$ cat src/rtl/register_bus_datapath_pkg.sv
// Shared constants for the register / common-bus datapath: default widths,
// common-bus source selects and ALU operation codes.
package register_bus_datapath_pkg;

   localparam int DATA_W_DEF = 8;
   localparam int ADDR_W_DEF = 8;

   // Common-bus source selects
   localparam logic [2:0] BUS_ZERO = 3'b000;
   localparam logic [2:0] BUS_AR   = 3'b001;
   localparam logic [2:0] BUS_PC   = 3'b010;
   localparam logic [2:0] BUS_DR   = 3'b011;
   localparam logic [2:0] BUS_AC   = 3'b100;
   localparam logic [2:0] BUS_IR   = 3'b101;
   localparam logic [2:0] BUS_TR   = 3'b110;
   localparam logic [2:0] BUS_MEM  = 3'b111;

   // ALU operations (operand A = AC, operand B = DR)
   localparam logic [2:0] ALU_AND     = 3'b000;
   localparam logic [2:0] ALU_ADD     = 3'b001;
   localparam logic [2:0] ALU_SUB     = 3'b010;
   localparam logic [2:0] ALU_OR      = 3'b011;
   localparam logic [2:0] ALU_XOR     = 3'b100;
   localparam logic [2:0] ALU_PASS_AC = 3'b101;
   localparam logic [2:0] ALU_PASS_DR = 3'b110;
   localparam logic [2:0] ALU_NOT     = 3'b111;

endpackage

$ cat src/rtl/register_bus_datapath_dp_register.sv
// Generic datapath register with synchronous clear, load and increment.
// Priority is clear > load > inc; increment wraps modulo 2^WIDTH.
module dp_register #(
   parameter int WIDTH = 8
) (
   input  logic             clock,
   input  logic             reset,
   input  logic             clear_i,
   input  logic             load_i,
   input  logic             inc_i,
   input  logic [WIDTH-1:0] data_i,
   output logic [WIDTH-1:0] q_o
);

   logic [WIDTH-1:0] q_q;
   logic [WIDTH-1:0] q_d;

   // Next-state selection with clear > load > inc priority
   always_comb begin
      // NOTE: default assignment first so no path leaves q_d unassigned (no latch).
      q_d = q_q;
      if (clear_i)
         q_d = '0;
      else if (load_i)
         q_d = data_i;
      else if (inc_i)
         q_d = q_q + WIDTH'(1);
   end

   // State register, cleared asynchronously by reset
   always_ff @(posedge clock or posedge reset) begin
      // NOTE: non-blocking so every register samples pre-edge values of the others.
      if (reset)
         q_q <= '0;
      else
         q_q <= q_d;
   end

   assign q_o = q_q;

endmodule

$ cat src/rtl/register_bus_datapath.sv
// Register and common-bus datapath: AR, PC, DR, AC, IR, TR, an 8-way common
// bus and a latched ALU. AC loads from the ALU result latch, not the bus.
// Build option: define ALU_FLAGS_EN to build the carry/zero flag registers;
// without it alu_carry and alu_zero are tied to 0.
module register_bus_datapath
   import register_bus_datapath_pkg::*;
#(
   parameter int DATA_W = DATA_W_DEF,
   parameter int ADDR_W = ADDR_W_DEF
) (
   input  logic              clock,
   input  logic              reset,
   input  logic              load_AR,
   input  logic              load_PC,
   input  logic              load_DR,
   input  logic              load_AC,
   input  logic              load_IR,
   input  logic              load_TR,
   input  logic              clear_AR,
   input  logic              clear_PC,
   input  logic              clear_DR,
   input  logic              clear_AC,
   input  logic              clear_TR,
   input  logic              inc_AR,
   input  logic              inc_PC,
   input  logic              inc_DR,
   input  logic              inc_AC,
   input  logic              inc_TR,
   input  logic [2:0]        bus_selectors,
   input  logic              alu_enable,
   input  logic [2:0]        alu_mode,
   input  logic              memory_write,
   input  logic [DATA_W-1:0] mem_rdata,
   output logic [ADDR_W-1:0] mem_addr,
   output logic [DATA_W-1:0] mem_wdata,
   output logic              mem_we,
   output logic [DATA_W-1:0] IR,
   output logic [DATA_W-1:0] ac_out,
   output logic [ADDR_W-1:0] pc_out,
   output logic              alu_carry,
   output logic              alu_zero
);

   logic [DATA_W-1:0] bus;
   logic [ADDR_W-1:0] ar_q, pc_q;
   logic [DATA_W-1:0] dr_q, ac_q, tr_q, ir_q;
   logic [DATA_W-1:0] alu_result_d, alu_result_q;

   // Common-bus source multiplexer; address registers are zero-extended
   always_comb begin
      bus = '0;
      unique case (bus_selectors)
         BUS_ZERO: bus = '0;
         BUS_AR:   bus = DATA_W'(ar_q);
         BUS_PC:   bus = DATA_W'(pc_q);
         BUS_DR:   bus = dr_q;
         BUS_AC:   bus = ac_q;
         BUS_IR:   bus = ir_q;
         BUS_TR:   bus = tr_q;
         BUS_MEM:  bus = mem_rdata;
      endcase
   end

   dp_register #(.WIDTH(ADDR_W)) u_ar (
      .clock(clock), .reset(reset), .clear_i(clear_AR), .load_i(load_AR),
      .inc_i(inc_AR), .data_i(bus[ADDR_W-1:0]), .q_o(ar_q));

   dp_register #(.WIDTH(ADDR_W)) u_pc (
      .clock(clock), .reset(reset), .clear_i(clear_PC), .load_i(load_PC),
      .inc_i(inc_PC), .data_i(bus[ADDR_W-1:0]), .q_o(pc_q));

   dp_register #(.WIDTH(DATA_W)) u_dr (
      .clock(clock), .reset(reset), .clear_i(clear_DR), .load_i(load_DR),
      .inc_i(inc_DR), .data_i(bus), .q_o(dr_q));

   dp_register #(.WIDTH(DATA_W)) u_ac (
      .clock(clock), .reset(reset), .clear_i(clear_AC), .load_i(load_AC),
      .inc_i(inc_AC), .data_i(alu_result_q), .q_o(ac_q));

   dp_register #(.WIDTH(DATA_W)) u_tr (
      .clock(clock), .reset(reset), .clear_i(clear_TR), .load_i(load_TR),
      .inc_i(inc_TR), .data_i(bus), .q_o(tr_q));

   // Instruction register: load only, no clear or increment
   always_ff @(posedge clock or posedge reset) begin
      if (reset)
         ir_q <= '0;
      else if (load_IR)
         ir_q <= bus;
   end

   // ALU datapath result for the current mode
   always_comb begin
      alu_result_d = '0;
      unique case (alu_mode)
         ALU_AND:     alu_result_d = ac_q & dr_q;
         ALU_ADD:     alu_result_d = ac_q + dr_q;
         ALU_SUB:     alu_result_d = ac_q - dr_q;
         ALU_OR:      alu_result_d = ac_q | dr_q;
         ALU_XOR:     alu_result_d = ac_q ^ dr_q;
         ALU_PASS_AC: alu_result_d = ac_q;
         ALU_PASS_DR: alu_result_d = dr_q;
         ALU_NOT:     alu_result_d = ~ac_q;
      endcase
   end

   // ALU result latch, updated only on alu_enable
   always_ff @(posedge clock or posedge reset) begin
      if (reset)
         alu_result_q <= '0;
      else if (alu_enable)
         alu_result_q <= alu_result_d;
   end

`ifdef ALU_FLAGS_EN
   logic alu_carry_d, alu_carry_q, alu_zero_q;

   // Carry per mode: add overflow, subtract no-borrow, zero for logic/pass
   always_comb begin
      alu_carry_d = 1'b0;
      if (alu_mode == ALU_ADD)
         alu_carry_d = (ac_q > ~dr_q);   // ac + dr exceeds all-ones
      else if (alu_mode == ALU_SUB)
         alu_carry_d = (ac_q >= dr_q);
   end

   // Flag registers, updated together with the result latch
   always_ff @(posedge clock or posedge reset) begin
      if (reset) begin
         alu_carry_q <= 1'b0;
         alu_zero_q  <= 1'b0;
      end else if (alu_enable) begin
         alu_carry_q <= alu_carry_d;
         alu_zero_q  <= (alu_result_d == '0);
      end
   end

   assign alu_carry = alu_carry_q;
   assign alu_zero  = alu_zero_q;
`else
   assign alu_carry = 1'b0;
   assign alu_zero  = 1'b0;
`endif

   assign mem_addr  = ar_q;
   assign mem_wdata = bus;
   assign mem_we    = memory_write;
   assign IR        = ir_q;
   assign ac_out    = ac_q;
   assign pc_out    = pc_q;

endmodule

$ cat config.mk
export PLATFORM = ihp-sg13g2
export DESIGN_NAME = register_bus_datapath
export DESIGN_NICKNAME = d
export VERILOG_FILES = /design/src/rtl/register_bus_datapath_pkg.sv /design/src/rtl/register_bus_datapath_dp_register.sv /design/src/rtl/register_bus_datapath.sv
export SDC_FILE = /design/constraint.sdc
export NUM_CORES = 1
export LEC_CHECK = 0
export BUFFER_PORTS_ARGS = -buffer_cell sg13g2_buf_4
export CAP_MARGIN = 0
export CORE_ASPECT_RATIO = 0.6
export CORE_MARGIN = 22
export CORE_UTILIZATION = 25
export CTS_CLUSTER_SIZE = 4
export DETAILED_ROUTE_END_ITERATION = 10
export PLACE_DENSITY = 0.52
export SLEW_MARGIN = 40
export SYNTH_ARGS = -nofsm -noshare
export SYNTH_HDL_FRONTEND = slang
export SYNTH_SLANG_ARGS = --single-unit
export TNS_END_PERCENT = 30
$ cat constraint.sdc
create_clock -name clock -period 1.8 [get_ports clock]
set_input_delay 0.09 -clock clock [delete_from_list [all_inputs] [get_ports clock]]
set_output_delay 0.09 -clock clock [all_outputs]
set_load 0.02 [all_outputs]
$ cat ihp-sg13g2_excerpts/config.mk
# Some lines of ihp-sg13g2/config.mk
# The design's config.mk overrides what is set with ?=.
export DONT_USE_CELLS += \
sg13g2_lgcp_1 \
sg13g2_sighold \
sg13g2_slgcp_1 \
sg13g2_dfrbp_2
export IO_PLACER_V ?= Metal2
export IO_PLACER_H ?= Metal3
export CORE_MARGIN ?= 17.5
export PLACE_DENSITY ?= 0.65
export MIN_ROUTING_LAYER    ?= Metal2
export MAX_ROUTING_LAYER    ?= Metal5
$ cat ihp-sg13g2_excerpts/tech.lef
# Some lines of ihp-sg13g2/lef/sg13g2_tech.lef
LAYER Metal1
  TYPE ROUTING ;
  DIRECTION HORIZONTAL ;
  PITCH 0.42 ;
  WIDTH 0.16 ;
END Metal1
LAYER Metal2
  TYPE ROUTING ;
  DIRECTION VERTICAL ;
  PITCH 0.48 ;
  WIDTH 0.20 ;
END Metal2
LAYER Metal3
  TYPE ROUTING ;
  DIRECTION HORIZONTAL ;
  PITCH 0.42 ;
  WIDTH 0.20 ;
END Metal3
LAYER Metal4
  TYPE ROUTING ;
  DIRECTION VERTICAL ;
  PITCH 0.48 ;
  WIDTH 0.20 ;
END Metal4
LAYER Metal5
  TYPE ROUTING ;
  DIRECTION HORIZONTAL ;
  PITCH 0.42 ;
  WIDTH 0.20 ;
END Metal5
# Some lines of ihp-sg13g2/lef/sg13g2_stdcell.lef
SITE CoreSite
  CLASS CORE ;
  SIZE 0.48 BY 3.78 ;
END CoreSite
$ cat ihp-sg13g2_excerpts/setRC.tcl
# Some lines of ihp-sg13g2/setRC.tcl
# kohm/um and pF/um, for estimates until the routed wires are extracted.
set_layer_rc -layer Metal2 -resistance 2.53519E-03 -capacitance 1.69121E-04
set_layer_rc -layer Metal3 -resistance 1.54329E-03 -capacitance 1.82832E-04
set_layer_rc -layer Metal4 -resistance 6.31424E-04 -capacitance 1.66454E-04
set_layer_rc -layer Metal5 -resistance 6.84051E-04 -capacitance 8.57431E-05
set_wire_rc -signal -resistance 2.07259E-03 -capacitance 1.73072E-04
set_wire_rc -clock -resistance 2.48603E-03 -capacitance 1.44812E-04
$ cat ihp-sg13g2_excerpts/cells.lib
/* An excerpt, not the whole library; the values are those that the flow read. It holds, for a
   selection of cell families, the type with the most total area after synthesis of the first run.
   It also covers part of the worst setup path after synthesis of the first run. Delay tables are
   given for some arcs of that path, cut to the rows and columns near its slews and loads. Of an
   arc's conditions, only those that set its delay on the path are kept. Everything else is left
   out. */
/* ihp-sg13g2/lib/sg13g2_stdcell_typ_1p20V_25C.lib */
library (sg13g2_stdcell_typ_1p20V_25C) {
  delay_model : table_lookup;
  capacitive_load_unit (1,pf);
  leakage_power_unit : "1pW";
  time_unit : "1ns";
  voltage_unit : "1V";
  nom_temperature : 25;
  nom_voltage : 1.2;
  operating_conditions (sg13g2_stdcell_typ_1p20V_25C) {
    process : 1;
    temperature : 25;
    voltage : 1.2;
  }
  lu_table_template (TIMING_DELAY_7x7ds1) {
    variable_1 : input_net_transition;
    variable_2 : total_output_net_capacitance;
  }
  cell (sg13g2_a21oi_1) {
    area : 9.072;
    cell_leakage_power : 114.477;
    pin (Y) {
      direction : "output";
      function : "!((A1*A2)+B1)";
    }
    pin (A1) {
      direction : "input";
      capacitance : 0.00301392;
      rise_capacitance : 0.00298592;
      fall_capacitance : 0.00304192;
    }
    pin (A2) {
      direction : "input";
      capacitance : 0.00304949;
      rise_capacitance : 0.00309582;
      fall_capacitance : 0.00300316;
    }
    pin (B1) {
      direction : "input";
      capacitance : 0.00287829;
      rise_capacitance : 0.0029488;
      fall_capacitance : 0.00280779;
    }
  }
  cell (sg13g2_a221oi_1) {
    area : 14.5152;
    pin (Y) {
      direction : "output";
      function : "!((A1*A2)+(B1*B2)+C1)";
      timing () {
        related_pin : "C1";
        timing_sense : negative_unate;
        timing_type : combinational;
        when : "(!A1 * !A2 * B1 * !B2)";
        cell_fall (TIMING_DELAY_7x7ds1) {
          index_1 ("0.0186, 0.0966, 0.174");
          index_2 ("0.001, 0.0234");
          values ( \
            "0.0251661, 0.0766591", \
            "0.0502462, 0.123242", \
            "0.0637931, 0.158347" \
          );
        }
      }
    }
    pin (A1) {
      direction : "input";
      capacitance : 0.00296655;
      rise_capacitance : 0.00294125;
      fall_capacitance : 0.00299185;
    }
    pin (A2) {
      direction : "input";
      capacitance : 0.00300247;
      rise_capacitance : 0.00305076;
      fall_capacitance : 0.00295419;
    }
    pin (B1) {
      direction : "input";
      capacitance : 0.00292453;
      rise_capacitance : 0.00291621;
      fall_capacitance : 0.00293285;
    }
    pin (B2) {
      direction : "input";
      capacitance : 0.00302059;
      rise_capacitance : 0.00308525;
      fall_capacitance : 0.00295594;
    }
    pin (C1) {
      direction : "input";
      capacitance : 0.0028559;
      rise_capacitance : 0.00293337;
      fall_capacitance : 0.00277843;
    }
  }
  cell (sg13g2_dfrbpq_1) {
    area : 48.9888;
    cell_leakage_power : 510.516;
    pin (Q) {
      direction : "output";
      function : "IQ";
    }
    pin (CLK) {
      direction : "input";
      capacitance : 0.00276968;
      rise_capacitance : 0.00296935;
      fall_capacitance : 0.00253673;
    }
    pin (D) {
      direction : "input";
      capacitance : 0.00141962;
      rise_capacitance : 0.00140953;
      fall_capacitance : 0.00142972;
    }
    pin (RESET_B) {
      direction : "input";
      capacitance : 0.00508666;
      rise_capacitance : 0.00509659;
      fall_capacitance : 0.00507838;
    }
    ff (IQ,IQN) {
      clear : "RESET_B'";
      clocked_on : "CLK";
      next_state : "D";
    }
  }
  cell (sg13g2_mux2_1) {
    area : 18.144;
    pin (X) {
      direction : "output";
      function : "(!S*A0)+(S*A1)";
      timing () {
        related_pin : "S";
        timing_sense : negative_unate;
        timing_type : combinational;
        when : "(A0 * !A1)";
        cell_fall (TIMING_DELAY_7x7ds1) {
          index_1 ("0.0186, 0.0966, 0.174");
          index_2 ("0.001, 0.0234, 0.039");
          values ( \
            "0.138607, 0.204684, 0.240811", \
            "0.171992, 0.237997, 0.274246", \
            "0.193266, 0.259153, 0.295551" \
          );
        }
      }
    }
    pin (A0) {
      direction : "input";
      capacitance : 0.00278055;
      rise_capacitance : 0.00282301;
      fall_capacitance : 0.00273808;
    }
    pin (A1) {
      direction : "input";
      capacitance : 0.00288461;
      rise_capacitance : 0.0029269;
      fall_capacitance : 0.00284232;
    }
    pin (S) {
      direction : "input";
      capacitance : 0.00505031;
      rise_capacitance : 0.00509659;
      fall_capacitance : 0.00500403;
    }
  }
  cell (sg13g2_nand3_1) {
    area : 9.072;
    pin (Y) {
      direction : "output";
      function : "!(A*B*C)";
      timing () {
        related_pin : "C";
        timing_sense : negative_unate;
        timing_type : combinational;
        cell_fall (TIMING_DELAY_7x7ds1) {
          index_1 ("0.0186, 0.0966, 0.174");
          index_2 ("0.001, 0.0234");
          values ( \
            "0.0571511, 0.192513", \
            "0.0828929, 0.223763", \
            "0.099889, 0.250183" \
          );
        }
      }
    }
    pin (A) {
      direction : "input";
      capacitance : 0.00287977;
      rise_capacitance : 0.00291574;
      fall_capacitance : 0.0028438;
    }
    pin (B) {
      direction : "input";
      capacitance : 0.00300949;
      rise_capacitance : 0.00311491;
      fall_capacitance : 0.00290407;
    }
    pin (C) {
      direction : "input";
      capacitance : 0.00297917;
      rise_capacitance : 0.00310025;
      fall_capacitance : 0.00285809;
    }
  }
  cell (sg13g2_nor2_1) {
    area : 7.2576;
    cell_leakage_power : 82.9235;
    pin (Y) {
      direction : "output";
      function : "!(A+B)";
    }
    pin (A) {
      direction : "input";
      capacitance : 0.00304068;
      rise_capacitance : 0.00301218;
      fall_capacitance : 0.00306918;
    }
    pin (B) {
      direction : "input";
      capacitance : 0.00291906;
      rise_capacitance : 0.00299277;
      fall_capacitance : 0.00284534;
    }
  }
  cell (sg13g2_o21ai_1) {
    area : 9.072;
    cell_leakage_power : 126.64;
    pin (Y) {
      direction : "output";
      function : "!((A1+A2)*B1)";
      timing () {
        related_pin : "A2";
        timing_sense : negative_unate;
        timing_type : combinational;
        cell_rise (TIMING_DELAY_7x7ds1) {
          index_1 ("0.0186, 0.0966");
          index_2 ("0.001, 0.0234");
          values ( \
            "0.0584838, 0.216364", \
            "0.0878974, 0.251992" \
          );
        }
      }
    }
    pin (A1) {
      direction : "input";
      capacitance : 0.00337155;
      rise_capacitance : 0.00346418;
      fall_capacitance : 0.00327892;
    }
    pin (A2) {
      direction : "input";
      capacitance : 0.0033406;
      rise_capacitance : 0.00352754;
      fall_capacitance : 0.00315366;
    }
    pin (B1) {
      direction : "input";
      capacitance : 0.00320963;
      rise_capacitance : 0.00329962;
      fall_capacitance : 0.00311964;
    }
  }
}
Yosys cells after proc, flatten, opt, wreduce, memory -nomap -nowiden
Cells that the tools add are included.
W data, S select, Z words.
{"block": "word_totals", "regBits": 56, "in_bits": 34, "output_inout_bits": 43, "wordCells": 56}
{"block": "op_classes", "addsub": 7, "n_eq_ne": 14, "muxes": 17, "n_bitwise": 4, "reduce_logical": 7}
{"operator": "$pmux W8 S8", "n": 2}
{"operator": "$mux W8", "n": 15}
{"operator": "$add A8 B1 Y8 const B", "n": 5}
{"operator": "$eq A3 B3 Y1 const B", "n": 8}
{"operator": "$reduce_bool A3 Y1", "n": 5}
{"operator": "$eq A3 B2 Y1 const B", "n": 4}
{"operator": "$add A8 B8 Y8", "n": 1}
{"operator": "$and A8 B8 Y8", "n": 1}
{"operator": "$not A8 Y8", "n": 1}
{"operator": "$or A8 B8 Y8", "n": 1}
{"operator": "$sub A8 B8 Y8", "n": 1}
{"operator": "$xor A8 B8 Y8", "n": 1}
{"operator": "$eq A3 B1 Y1 const B", "n": 2}
{"operator": "$logic_not A3 Y1", "n": 2}

Longest topological paths before layout
Gate-level depths: netlist of the first run.
{"block": "logic_depth", "depth_word": 4, "mapped_depth": 11, "ltp_nobuf": 7}

Modules after synthesis
Synthesis of the first run repeated with hierarchy kept, for this count alone.
{"block": "hier_totals", "cells_unflattened": 651, "area_unflattened_um2": 8788.2}
{"module": "register_bus_datapath", "instances": 1, "cells_each": 401, "area_per_inst_um2": 4814.6, "seq_area_each_um2": 783.8}
{"module": "dp_register", "instances": 5, "cells_each": 50, "area_per_inst_um2": 794.7, "seq_area_each_um2": 391.9}

Worst setup path after synthesis of the first run
OpenSTA, ideal clock, no wires.
{"block": "synth_path", "path_type": "reg-to-reg", "from": "register u_ac.q_q[1] (netlist: u_ac.q_o[1])", "to": "register alu_result_q[7]", "setup_time_ns": 0.128, "arrival_ns": 1.208, "t_required_ns": 1.672, "path_slack_ns": 0.465, "path_stages_with_launch": 10, "path_buffers": 3, "synth_period_minus_slack_ns": 1.335, "path_cell_list": "dfrbpq_1 > buf_2 > buf_2 > nand3_1 > o21ai_1 > a221oi_1 > buf_2 > o21ai_1 > mux2_1 > o21ai_1"}
{"block": "synth_via", "elab_chain_cells": 2, "elab_cells_between_ends": 3, "classes_between": "add/sub: 2; mux: 1"}
{"item": "start: declaration", "line_no": "register_bus_datapath_dp_register.sv:15", "text": "logic [WIDTH-1:0] q_q;"}
{"item": "start signal: assignment", "line_no": "register_bus_datapath_dp_register.sv:36", "text": "q_q <= q_d;"}
{"item": "$sub A8 B8 Y8 or $add A8 B8 Y8 (tied branches)", "line_no": "register_bus_datapath.sv:98, register_bus_datapath.sv:97"}
{"item": "$pmux W8 S8 (*)", "line_no": "register_bus_datapath.sv:95", "text": "unique case (alu_mode)"}
{"item": "end signal: assignment", "line_no": "register_bus_datapath.sv:112", "text": "alu_result_q <= alu_result_d;"}
{"item": "end: declaration", "line_no": "register_bus_datapath.sv:47", "text": "logic [DATA_W-1:0] alu_result_d, alu_result_q;"}
Mark *: on every way between the ends. The rest lies on a longest branch, timed or not.
A chain may end at the register's enable or synchronous reset.

Worst setup path in the final report of the first run
{"block": "layout_path", "from": "register u_dr.q_q[1] (netlist: u_dr.q_o[1])", "to": "register alu_result_q[7]"}
{"block": "layout_via", "elab_chain_cells": 2, "elab_cells_between_ends": 3, "classes_between": "add/sub: 2; mux: 1"}
{"item": "start: declaration", "line_no": "register_bus_datapath_dp_register.sv:15"}
{"item": "start signal: assignment", "line_no": "register_bus_datapath_dp_register.sv:36"}
{"item": "$sub A8 B8 Y8 or $add A8 B8 Y8 (tied branches)", "line_no": "register_bus_datapath.sv:98, register_bus_datapath.sv:97"}
{"item": "$pmux W8 S8 (*)", "line_no": "register_bus_datapath.sv:95"}
Marked as above.

Cells and area after synthesis of the first run, for the excerpt's cell types
{"lib_cell": "dfrbpq_1", "n": 56, "total_area_um2": 2743.4}
{"lib_cell": "nor2_1", "n": 124, "total_area_um2": 899.9}
{"lib_cell": "a21oi_1", "n": 76, "total_area_um2": 689.5}
{"lib_cell": "o21ai_1", "n": 54, "total_area_um2": 489.9}
{"lib_cell": "mux2_1", "n": 26, "total_area_um2": 471.7}
{"lib_cell": "a221oi_1", "n": 20, "total_area_um2": 290.3}
{"lib_cell": "nand3_1", "n": 27, "total_area_um2": 244.9}
{"lib_cell": "other types (27)", "n": 314, "total_area_um2": 3158.0}
{"lib_cell": "all cells", "n": 697, "total_area_um2": 8987.7}

Cell delays on the worst setup path before layout of the first run
OpenSTA, ideal clock, no wires.
{"block": "synth_launch", "path_type": "reg-to-reg", "launch_clock_arrival_ns": 0.0000}
{"lib_cell": "dfrbpq_1", "pins": "CLK->Q", "edge_in_out": "rise->rise", "input_transition_ns": 0.0000, "fanout": 2, "output_load_pF": 0.0227, "arc_delay_ns": 0.2103, "t_out_ns": 0.2103}
{"lib_cell": "buf_2", "pins": "A->X", "edge_in_out": "rise->rise", "input_transition_ns": 0.1003, "fanout": 7, "output_load_pF": 0.0220, "arc_delay_ns": 0.1274, "t_out_ns": 0.3377}
{"lib_cell": "buf_2", "pins": "A->X", "edge_in_out": "rise->rise", "input_transition_ns": 0.0582, "fanout": 10, "output_load_pF": 0.0305, "arc_delay_ns": 0.1206, "t_out_ns": 0.4584}
{"lib_cell": "nand3_1", "pins": "C->Y", "edge_in_out": "rise->fall", "input_transition_ns": 0.0732, "fanout": 1, "output_load_pF": 0.0032, "arc_delay_ns": 0.0886, "t_out_ns": 0.5469}
{"lib_cell": "o21ai_1", "pins": "A2->Y", "edge_in_out": "fall->rise", "input_transition_ns": 0.0601, "fanout": 1, "output_load_pF": 0.0029, "arc_delay_ns": 0.0880, "t_out_ns": 0.6350}
{"lib_cell": "a221oi_1", "pins": "C1->Y", "edge_in_out": "rise->fall", "input_transition_ns": 0.0717, "fanout": 1, "output_load_pF": 0.0026, "arc_delay_ns": 0.0469, "t_out_ns": 0.6818}
{"lib_cell": "buf_2", "pins": "A->X", "edge_in_out": "fall->fall", "input_transition_ns": 0.0715, "fanout": 7, "output_load_pF": 0.0200, "arc_delay_ns": 0.1116, "t_out_ns": 0.7934}
{"lib_cell": "o21ai_1", "pins": "A1->Y", "edge_in_out": "fall->rise", "input_transition_ns": 0.0446, "fanout": 2, "output_load_pF": 0.0108, "arc_delay_ns": 0.1452, "t_out_ns": 0.9386}
{"lib_cell": "mux2_1", "pins": "S->X", "edge_in_out": "rise->fall", "input_transition_ns": 0.1473, "fanout": 1, "output_load_pF": 0.0033, "arc_delay_ns": 0.1926, "t_out_ns": 1.1312}
{"lib_cell": "o21ai_1", "pins": "A1->Y", "edge_in_out": "fall->rise", "input_transition_ns": 0.0373, "fanout": 1, "output_load_pF": 0.0014, "arc_delay_ns": 0.0766, "t_out_ns": 1.2078}
{"block": "synth_path_end", "arrival_ns": 1.2078, "t_required_ns": 1.6725, "path_slack_ns": 0.4647}

==> results.md, run 1 <==
* Vias per cell at 6.31
* Boundary Pins at 77
* Clock Skew at 0.00527 ns
* Combinational group share of total power at 0.249
* Maximum VDD drop at a little under 5 mV
* Clock insertion delay at the later pin of the skew report at approximately 0.19 ns
* Area grow syn2layout at 14.2%
* Slowest cell on crit path: o21ai_1
* Psw at 0.921 mW
* Time the worst path needs with I/O delays and setup at around 1.7 ns
* Total of warnings raised by yosys at 1
* Global-route wire length before repair at 37500 um
* Area of placed instances at 10100 um2
* Count of fill cells added during filler insertion at 2419
* Number of iterations in the first detailed-routing pass at 4
* Share of the yosys chip area belonging to registers at 0.305
* Crit. End Element: flop
* Setup repair after global routing missed its margin: no
* Total detailed-routing wirelength at 25000 um
* Chip Height at around 190 um
* Number of H-tree levels at 3
* DPL Wire Length at 20800 um
* Path length in cells of the critical path at 9
* Remaining DRCs at 0
* Required time reported for the critical path endpoint at 1.86 ns
* Ys flop type: dfrbpq_1
* Post-route cell area at ~10000 um2
* Destination of the critical timing path: alu_result_q[7]$_DFFE_PP0P_
* Total Die Area at 55100 um2
* Transition time at the pin with the least slew margin at 0.508 ns
* Crit path from: u_dr.q_o[1]$_DFFE_PP0P_
* DR WL/cell at 31.7 um
* Data arrival time at the worst-slack endpoint at about 1.7 ns
* Number of buffers and inverters on the critical path at 2
* Crit path setup slack, layout at 0.132 ns
* Final antenna-violating net count at 0
* Type of the setup path with the least slack: flop to flop
* X dimension of the die at 289 um
* Total inserted antenna cells at 0
* Internal Power at 2.55 mW
* Total power divided by cell area at 339 nW/um2
* Maximum net fanout on the critical path at 7
* Number of rows in the core area at 38
* Gr ovfl total at 0
* Net count of the finished layout at 825
* Switching share of total power at 0.265
* Initial antenna violation count at 0
* Yosys cell types at 34
* Total placed cells including tap cells at 780
* Final Slew Violations at 0
* Final period utilization at 0.927
* FF-to-FF setup slack at 0.13 ns
* Cell-by-cell listing of the critical path: buf_1 -> buf_1 -> nor2b_1 -> nor4_1 -> a22oi_1 -> nand4_1 -> o21ai_1 -> mux2_1 -> o21ai_1
* Slew margin rel. at 0.797
* Destination of the worst register-to-register timing path: alu_result_q[7]$_DFFE_PP0P_
* Setup violations, final at 0
* Yosys reg bits at 56
* Final Wtd Congestion at a little under 0.5
* Violation count after the first detailed-routing iteration at 218
* Number of buffers between clock root and the deepest sink at 2
* Setup WS pre-CTS at 0.182 ns
* CTS Buf Count at 9
* Number of buffers inserted for hold repair after clock tree synthesis at 0
* Number of cells on the worst reg-to-reg path at 9
* Hold Path Class: input pin to flop
* Share of the core filled with cells at 0.292
* Mean post-synth cell area at 12.9 um2
* Post-CTS setup-driven buffer insertion count at 0
* Initial core utilization at 0.256
* Leading cell types in the layout, fill and taps excluded: 124 x nor2_1, 83 x buf_1, 76 x a21oi_1, 75 x buf_4, 56 x dfrbpq_1
* Number of standard cells after synthesis at 697
* Result of the run: finished, final reports clean
* Fraction of layout instances using a drive strength above 1 at 0.113
* TritonCTS clock tree: done
* Clock transition at the registers of the reported paths at 0.04 ns
* Tapcells inserted at 0
* Leakage power total at 1590 nW
* Cell at the root of the clock tree: buf_8
* Port Buffer Count at 72
* GRT Resource Usage Total at 0.0598
* Most frequent standard cell in the layout excluding fill and tap cells: nor2_1
* Number of gates resized after cts at 0
* Hold violation total from the final report at 0
* Core Box Area at 35100 um2
* Post-route insts no fill at slightly below 800
* Kind of launch point of the worst setup path: flop
* Area of the mapped netlist at between 8000 and 9000 um2
* Detailed-route via count at between 4k and 5k
* Maximum achievable frequency at 599 MHz
* Via count of the first global-routing pass at around 5.3k
* Startpoint of the most critical register-to-register path: u_dr.q_o[1]$_DFFE_PP0P_
* Biggest cell delay along the critical path at ~0.25 ns
* Sequential share of power at 0.545
* Pins over their fanout limit at 0
* Sinks on the clock net at 56
* Total Neg Setup Slack at 0 ns
* Maximum number of pins on one net before global-route repair at 9
* Cell type group with the largest total delay on the critical path: compound AO/OA/AOI/OAI gates
* Count of maximum capacitance violations at 0
* Clock group share of total power at 0.206
[layout make-up]
class / count / area (um2) / share of cell area
multi-input combinational: 539 / 5460 / 0.532
clock buffer: 9 / 212 / 0.0207
timing repair buffer: 160 / 1710 / 0.167
tie: 2 / 14.5 / 0.00141
inverter: 23 / 125 / 0.0122
sequential: 56 / 2740 / 0.267
[cells by family after synthesis]
family / share of synthesized area
multiplexers: 0.0610
AO/OA/AOI/OAI: 0.201
XOR/XNOR: 0.0840
flip-flops: 0.305
other: 0.000808
buffers and inverters: 0.0866
AND/OR/NAND/NOR: 0.261
[worst reg2reg max path, stage by stage, from the launching register on]
cell and delay [ns]:
dfrbpq_1 0.22, buf_1 0.14, buf_1 0.13, nor2b_1 0.07, nor4_1 0.05, a22oi_1 0.22, nand4_1 0.16, o21ai_1 0.25
mux2_1 0.22, o21ai_1 0.09
[routing by layer]
| layer | wire length (um) | vias up | GRT usage |
|---|---|---|---|
| Metal5 | 0 | - | 0 |
| Metal4 | 200 | 0 | 0 |
| Metal3 | 14300 | 48 | 0.123 |
| Metal2 | 10600 | 2311 | 0.114 |
| Metal1 | - | 2622 | - |
[how the worst min path moves through the flow]
| stage | cells after the start | end | start | slack [ns] |
|---|---|---|---|---|
| final | 2 | u_pc.q_o[3]$_DFFE_PP0P_ | clear_PC | 0.07 |
| after global routing | 2 | u_pc.q_o[5]$_DFFE_PP0P_ | clear_PC | 0.05 |
| after CTS | 2 | u_pc.q_o[3]$_DFFE_PP0P_ | clear_PC | 0.05 |
| after detailed placement | 0 | mem_we | memory_write | 0.18 |
| after global placement | 0 | mem_we | memory_write | 0.18 |
| after floorplan | 2 | alu_result_q[2]$_DFFE_PP0P_ | alu_result_q[2]$_DFFE_PP0P_ | 0.27 |
[synth_stat cells, types with 2 or more instances]
cell type  count  area share
buf_2         11       0.011
o21ai_1       54       0.055
mux4_1         2      0.0085
nor2_1       124        0.10
dfrbpq_1      56        0.31
and4_1         4      0.0065
buf_4          7       0.011
xnor2_1       31       0.050
mux2_1        26       0.052
nand4_1       12       0.015
and2_1        13       0.013
a221oi_1      20       0.032
a22oi_1       23       0.028
buf_1         59       0.048
nor2b_1       10       0.010
nand3_1       27       0.027
a21o_1         7      0.0099
and3_1         5      0.0071
nand2_1       39       0.031
a21oi_1       76       0.077
nor4_1         7      0.0085
xor2_1        21       0.034
nand2b_1       9      0.0091
or3_1          5      0.0071
nor3_1        12       0.012
or2_1          7      0.0071
inv_1         23       0.014
[power groups by stage]
stage | Clock (mW) | Combinational, mW | Sequential [mW]
global placement | 0 | 0.862 | 1.91
global route | 0.760 | 0.947 | 1.91
detailed placement | 0 | 0.860 | 1.91
floorplan | 0 | 0.551 | 1.90
CTS | 0.721 | 0.863 | 1.90
finish | 0.717 | 0.865 | 1.89
[registers in the layout (all words and copies together) (netlist names)]
register,count
u_ar.q_o,8
u_pc.q_o,8
u_ac.q_o,8
u_dr.q_o,8
IR,8
alu_result_q,8
u_tr.q_o,8
[metrics by stage]
stage	hold slack (ns)	total power, mW
after floorplan	0.269	2.45
after global placement	0.180	2.78
after detailed placement	0.180	2.77
after CTS	0.0498	3.48
after global routing	0.0528	3.61
final	0.0683	3.48
Note: power is estimated with default switching activity, not from simulation.
==> run 2: changes to the inputs <==
--- a/config.mk
+++ b/config.mk
@@ -9,12 +9,12 @@
 export CAP_MARGIN = 0
 export CORE_ASPECT_RATIO = 0.6
 export CORE_MARGIN = 22
-export CORE_UTILIZATION = 25
+export CORE_UTILIZATION = 60
 export CTS_CLUSTER_SIZE = 4
 export DETAILED_ROUTE_END_ITERATION = 10
-export PLACE_DENSITY = 0.52
+export PLACE_DENSITY = 0.95
+export SKIP_CTS_REPAIR_TIMING = 1
 export SLEW_MARGIN = 40
 export SYNTH_ARGS = -nofsm -noshare
 export SYNTH_HDL_FRONTEND = slang
 export SYNTH_SLANG_ARGS = --single-unit
-export TNS_END_PERCENT = 30
==> run 2 against run 1 <==
Effect of this change:
- clock power shrank 3.3%
- sequential power is essentially flat
- fmax shrank 6.1%
- via count grew 11%
- combinational power grew 0.7%
- first-iteration DRC count grew 100%
- critical path type unchanged
- largest cell class unchanged
==> results.md, run 2 (same netlist as run 1, synthesis figures left out) <==
* Leakage power total at between 300 and 400 nW
* Gr ovfl total at 0
* Slew margin rel. at 0.812
* Total Die Area at around 28000 um2
* Count of maximum capacitance violations at 0
* Clock insertion delay at the later pin of the skew report at 0.19 ns
* Total detailed-routing wirelength at 23800 um
* Area grow syn2layout at 13.0%
* Pins over their fanout limit at 0
* Chip Height at 139 um
* Destination of the worst register-to-register timing path: alu_result_q[5]$_DFFE_PP0P_
* WL Metal2 at between 10000 and 15000 um
* Data arrival time at the worst-slack endpoint at roughly 1.8 ns
* Final antenna-violating net count at 0
* Final Wtd Congestion at 0.585
* Remaining DRCs at 0
* Leading cell types in the layout, fill and taps excluded: 124 x nor2_1, 76 x a21oi_1, 72 x buf_4, 69 x buf_1, 56 x dfrbpq_1
* DR WL/cell at 30.6 um
* Number of rows in the core area at 24
* Top routing layer used: Metal5
* Number of iterations in the first detailed-routing pass at 5
* Startpoint of the most critical register-to-register path: u_dr.q_o[2]$_DFFE_PP0P_
* Core Box Area at 14300 um2
* Total Neg Setup Slack at 0 ns
* Hold violation total from the final report at 0
* Final Slew Violations at 0
* Total power divided by cell area at 341 nW/um2
* Number of buffers between clock root and the deepest sink at 2
* Total design power at approximately 3.5 mW
* Via count of the first global-routing pass at 5224
* Sum of Metal3 wire segment lengths after detailed routing at approximately 11000 um
* Cell at the root of the clock tree: buf_8
* Setup violations, final at 0
* Global-route wire length before repair at 36200 um
* Tapcells inserted at 0
* Maximum number of pins on one net before global-route repair at 9
* CTS Buf Count at 9
* Transition time at the pin with the least slew margin at 0.471 ns
* Sinks on the clock net at 56
* Maximum net fanout on the critical path at 7
* Type of the setup path with the least slack: flop to flop
* FF-to-FF setup slack at approximately 0.024 ns
* Final period utilization at 0.987
* Maximum achievable frequency at roughly 560 MHz
* X dimension of the die at 202 um
* Time the worst path needs with I/O delays and setup at ~1.8 ns
* Maximum VDD drop at 3.42 mV
* Clock Skew at 0.00621 ns
* Vias per cell at 7.13
* Crit path from: u_dr.q_o[2]$_DFFE_PP0P_
* Boundary Pins at 77
* Port Buffer Count at about 70
* Setup repair after global routing missed its margin: no
* Required time reported for the critical path endpoint at between 1.5 and 2 ns
* TritonCTS clock tree: done
* Total inserted antenna cells at 0
* Net count of the finished layout at roughly 800
* Result of the run: finished, final reports clean
* Kind of launch point of the worst setup path: flop
* Most frequent standard cell in the layout excluding fill and tap cells: nor2_1
* Metal4 wire length at 1830 um
* Number of H-tree levels at 3
* Initial antenna violation count at 0
* Destination of the critical timing path: alu_result_q[5]$_DFFE_PP0P_
* Violation count after the first detailed-routing iteration at 435
* DPL Wire Length at about 19000 um
* Hold Path Class: input pin to flop
* Crit. End Element: flop
* Fraction of layout instances using a drive strength above 1 at 0.116
* Clock transition at the registers of the reported paths at 0.04 ns
* Initial core utilization at 0.627
* Detailed-route via count at around 5.5k
* GRT Resource Usage Total at 0.111
* Number of cells on the worst reg-to-reg path at 10
run 2: per-layer routing:
metal / vias up / GRT usage
Metal1: 2601 / -
Metal2: 2555 / 0.255
Metal5: - / 0
Metal4: 25 / 0.00620
Metal3: 353 / 0.189
run 2: how the worst min path moves through the flow:
stage / from / to / cells past startpoint
floorplan: alu_result_q[2]$_DFFE_PP0P_ / alu_result_q[2]$_DFFE_PP0P_ / 2
global placement: memory_write / mem_we / 0
detailed placement: memory_write / mem_we / 0
CTS: clear_PC / u_pc.q_o[3]$_DFFE_PP0P_ / 2
global route: clear_PC / u_pc.q_o[5]$_DFFE_PP0P_ / 2
finish: clear_PC / u_pc.q_o[3]$_DFFE_PP0P_ / 2
run 2: layout make-up:
class | count | area, um2
multi-input cells | 539 | 5460
fillers | 684 | 4170
flip-flops and latches | 56 | 2740
repair buffers | 147 | 1600
clock buffers | 9 | 212
inverters | 23 | 125
tie cells | 2 | 14.5
run 2: stage by stage:
stage / hold slack [ns] / worst slack (ns) / std cells / util / instance area (um2)
6_report: 0.0589 / 0.0236 / 776 / 0.709 / 10200
3_5_place_dp: 0.180 / 0.100 / 766 / 0.694 / 9940
4_1_cts: 0.0532 / 0.0882 / 775 / 0.708 / 10100
3_3_place_gp: 0.180 / 0.211 / 766 / 0.694 / 9940
5_1_grt: 0.0519 / 0.00988 / 776 / 0.709 / 10200
2_1_floorplan: 0.269 / 0.465 / 698 / - / 9000
run 2: where the power goes:
part | switching (mW) | internal (mW)
clock network | 0.324 | 0.369
registers | 0.0841 | 1.81
logic | 0.506 | 0.365
total | 0.914 | 2.55
run 2: critical path, cell delays in order (launching register included):
cell and delay (ns):
dfrbpq_1 0.26, buf_1 0.16, buf_1 0.16, nand2b_1 0.10
a21oi_1 0.04, a22oi_1 0.22, nand4_1 0.17, o21ai_1 0.22
buf_1 0.14, xnor2_1 0.09, o21ai_1 0.08
==> run 3: changes to the inputs <==
--- a/config.mk
+++ b/config.mk
@@ -8,7 +8,7 @@
 export BUFFER_PORTS_ARGS = -buffer_cell sg13g2_buf_4
 export CAP_MARGIN = 0
 export CORE_ASPECT_RATIO = 0.6
-export CORE_MARGIN = 22
+export CORE_MARGIN = 35
 export CORE_UTILIZATION = 60
 export CTS_CLUSTER_SIZE = 4
 export DETAILED_ROUTE_END_ITERATION = 10
==> run 3 against run 2 <==
Effect of this change:
- via count rose by 1.0%
- sequential share of layout area hardly changed
- combinational power grew 1%
- flip-flop and latch count stayed put
- hold slack improved by 0.011 ns
- clock skew increased by 0.0029 ns
- non-clock buffer count increased by 1
- sequential power barely moved
- highest routed layer unchanged
==> results.md, run 3 (same netlist as run 1, synthesis figures left out) <==
* Total detailed-routing wirelength at 24600 um
* Most frequent standard cell in the layout excluding fill and tap cells: nor2_1
* Slowest cell on crit path: dfrbpq_1
* Maximum VDD drop at 9.45 mV
* Total power divided by cell area at 341 nW/um2
* Maximum net fanout on the critical path at 8
* Detailed-route via count at 5590
* Remaining DRCs at 0
* Crit path setup slack, layout at ~0.046 ns
* Path length in cells of the critical path at 9
* Sequential share of power at 0.547
* Total placed cells including tap cells at about 770
* WL Metal2 at 11000 um
* Biggest cell delay along the critical path at approximately 0.27 ns
* Metal4 wire length at 1650 um
* Pins over their fanout limit at 0
* Boundary Pins at 77
* TritonCTS clock tree: done
* Area grow syn2layout at 13.1%
* Vias per cell at 7.19
* Count of fill cells added during filler insertion at about 670
* Setup violations, final at 0
* Via count of the first global-routing pass at 5231
* Number of H-tree levels at 3
* CTS Buf Count at 9
* Sinks on the clock net at 56
* Setup WS pre-CTS at 0.0986 ns
* GRT Resource Usage Total at 0.0835
* Internal Power at 2.55 mW
* Sum of Metal3 wire segment lengths after detailed routing at 11800 um
* Fraction of layout instances using a drive strength above 1 at 0.113
* Total Die Area at 37600 um2
* Clock group share of total power at 0.199
* Maximum achievable frequency at 570 MHz
* Required time reported for the critical path endpoint at between 1.5 and 2 ns
* Number of iterations in the first detailed-routing pass at 5
* Combinational group share of total power at 0.255
* Hold Path Class: input pin to flop
* FF-to-FF setup slack at 0.05 ns
* Gr ovfl total at 0
* Maximum number of pins on one net before global-route repair at 9
* Crit path from: u_dr.q_o[1]$_DFFE_PP0P_
* Most common cell on crit path: o21ai_1
* Hold violation total from the final report at 0
* Count of maximum capacitance violations at 0
* Startpoint of the most critical register-to-register path: u_dr.q_o[1]$_DFFE_PP0P_
* Leakage power total at between 300 and 400 nW
* Number of rows in the core area at 24
* Kind of launch point of the worst setup path: flop
* Number of buffers and inverters on the critical path at 2
* Leading cell types in the layout, fill and taps excluded: 124 x nor2_1, 76 x a21oi_1, 73 x buf_4, 72 x buf_1, 56 x dfrbpq_1
* Global-route wire length before repair at 36400 um
* DPL Wire Length at 20200 um
* Final period utilization at 0.974
* Core Box Area at 14300 um2
* Final Slew Violations at 0
* Psw at 0.914 mW
* Switching share of total power at 0.264
* Tapcells inserted at 0
* DR WL/cell at ~32 um
* Transition time at the pin with the least slew margin at ~0.48 ns
* Port Buffer Count at between 70 and 80
* Slew margin rel. at 0.809
* Final antenna-violating net count at 0
* Cell-by-cell listing of the critical path: buf_1 -> a21o_1 -> o21ai_1 -> a22oi_1 -> nand4_1 -> o21ai_1 -> buf_1 -> xnor2_1 -> o21ai_1
* Cell at the root of the clock tree: buf_8
* Result of the run: finished, final reports clean
* Initial core utilization at 0.627
* Data arrival time at the worst-slack endpoint at 1.80 ns
* Clock transition at the registers of the reported paths at 0.03 ns
* Destination of the critical timing path: alu_result_q[5]$_DFFE_PP0P_
* Chip Height at 165 um
* Total inserted antenna cells at 0
* Crit. End Element: flop
* Violation count after the first detailed-routing iteration at 547
* Number of buffers between clock root and the deepest sink at 2
* Post-route insts no fill at 777
* Destination of the worst register-to-register timing path: alu_result_q[5]$_DFFE_PP0P_
* Net count of the finished layout at 813
* Final Wtd Congestion at ~0.55
* Cell type group with the largest total delay on the critical path: compound AO/OA/AOI/OAI gates
* Clock insertion delay at the later pin of the skew report at between 0.15 and 0.2 ns
* Type of the setup path with the least slack: flop to flop
* Clock Skew at about 0.0091 ns
* X dimension of the die at 228 um
* Initial antenna violation count at 0
* Time the worst path needs with I/O delays and setup at 1.75 ns
* Number of cells on the worst reg-to-reg path at 9
-- run 3: final cells by class --
class / count / area [um2] / share of cell area
Tie cell: 2 / 14.5 / 0.00143
Clock buffer: 9 / 212 / 0.0209
Sequential cell: 56 / 2740 / 0.270
Multi-Input combinational cell: 539 / 5460 / 0.537
Timing Repair Buffer: 148 / 1610 / 0.158
Inverter: 23 / 125 / 0.0123
-- run 3: routing by layer --
metal   up-vias  track usage  part of all wire
Metal5        -            0            0.0063
Metal4       24      0.00199             0.067
Metal1     2600            -                 -
Metal2     2582        0.189              0.45
Metal3      384        0.147              0.48
-- run 3: stage by stage --
step	hold slack [ns]	area, um2	TNS (ns)	util	power (mW)
finish	0.0695	10200	0	0.709	3.46
global route	0.0542	10200	-0.0164	0.709	3.55
CTS	0.0521	10200	0	0.709	3.43
detailed placement	0.180	9940	0	0.694	2.76
global placement	0.180	9940	0	0.694	2.71
floorplan	0.269	9000	0	-	2.45
-- run 3: power by group through the flow --
| stage | sequential [mW] | combinational (mW) | clock (mW) |
|---|---|---|---|
| final | 1.89 | 0.882 | 0.688 |
| after floorplan | 1.90 | 0.551 | 0 |
| after global routing | 1.90 | 0.934 | 0.721 |
| after CTS | 1.89 | 0.855 | 0.687 |
| after global placement | 1.90 | 0.812 | 0 |
| after detailed placement | 1.91 | 0.850 | 0 |
-- run 3: how the worst min path moves through the flow --
stage,start,end,depth (start not counted)
2_1_floorplan,alu_result_q[2]$_DFFE_PP0P_,alu_result_q[2]$_DFFE_PP0P_,2
3_3_place_gp,memory_write,mem_we,0
3_5_place_dp,memory_write,mem_we,0
4_1_cts,load_IR,IR[3]$_DFFE_PP0P_,2
5_1_grt,clear_PC,u_pc.q_o[4]$_DFFE_PP0P_,2
6_report,load_IR,IR[3]$_DFFE_PP0P_,2
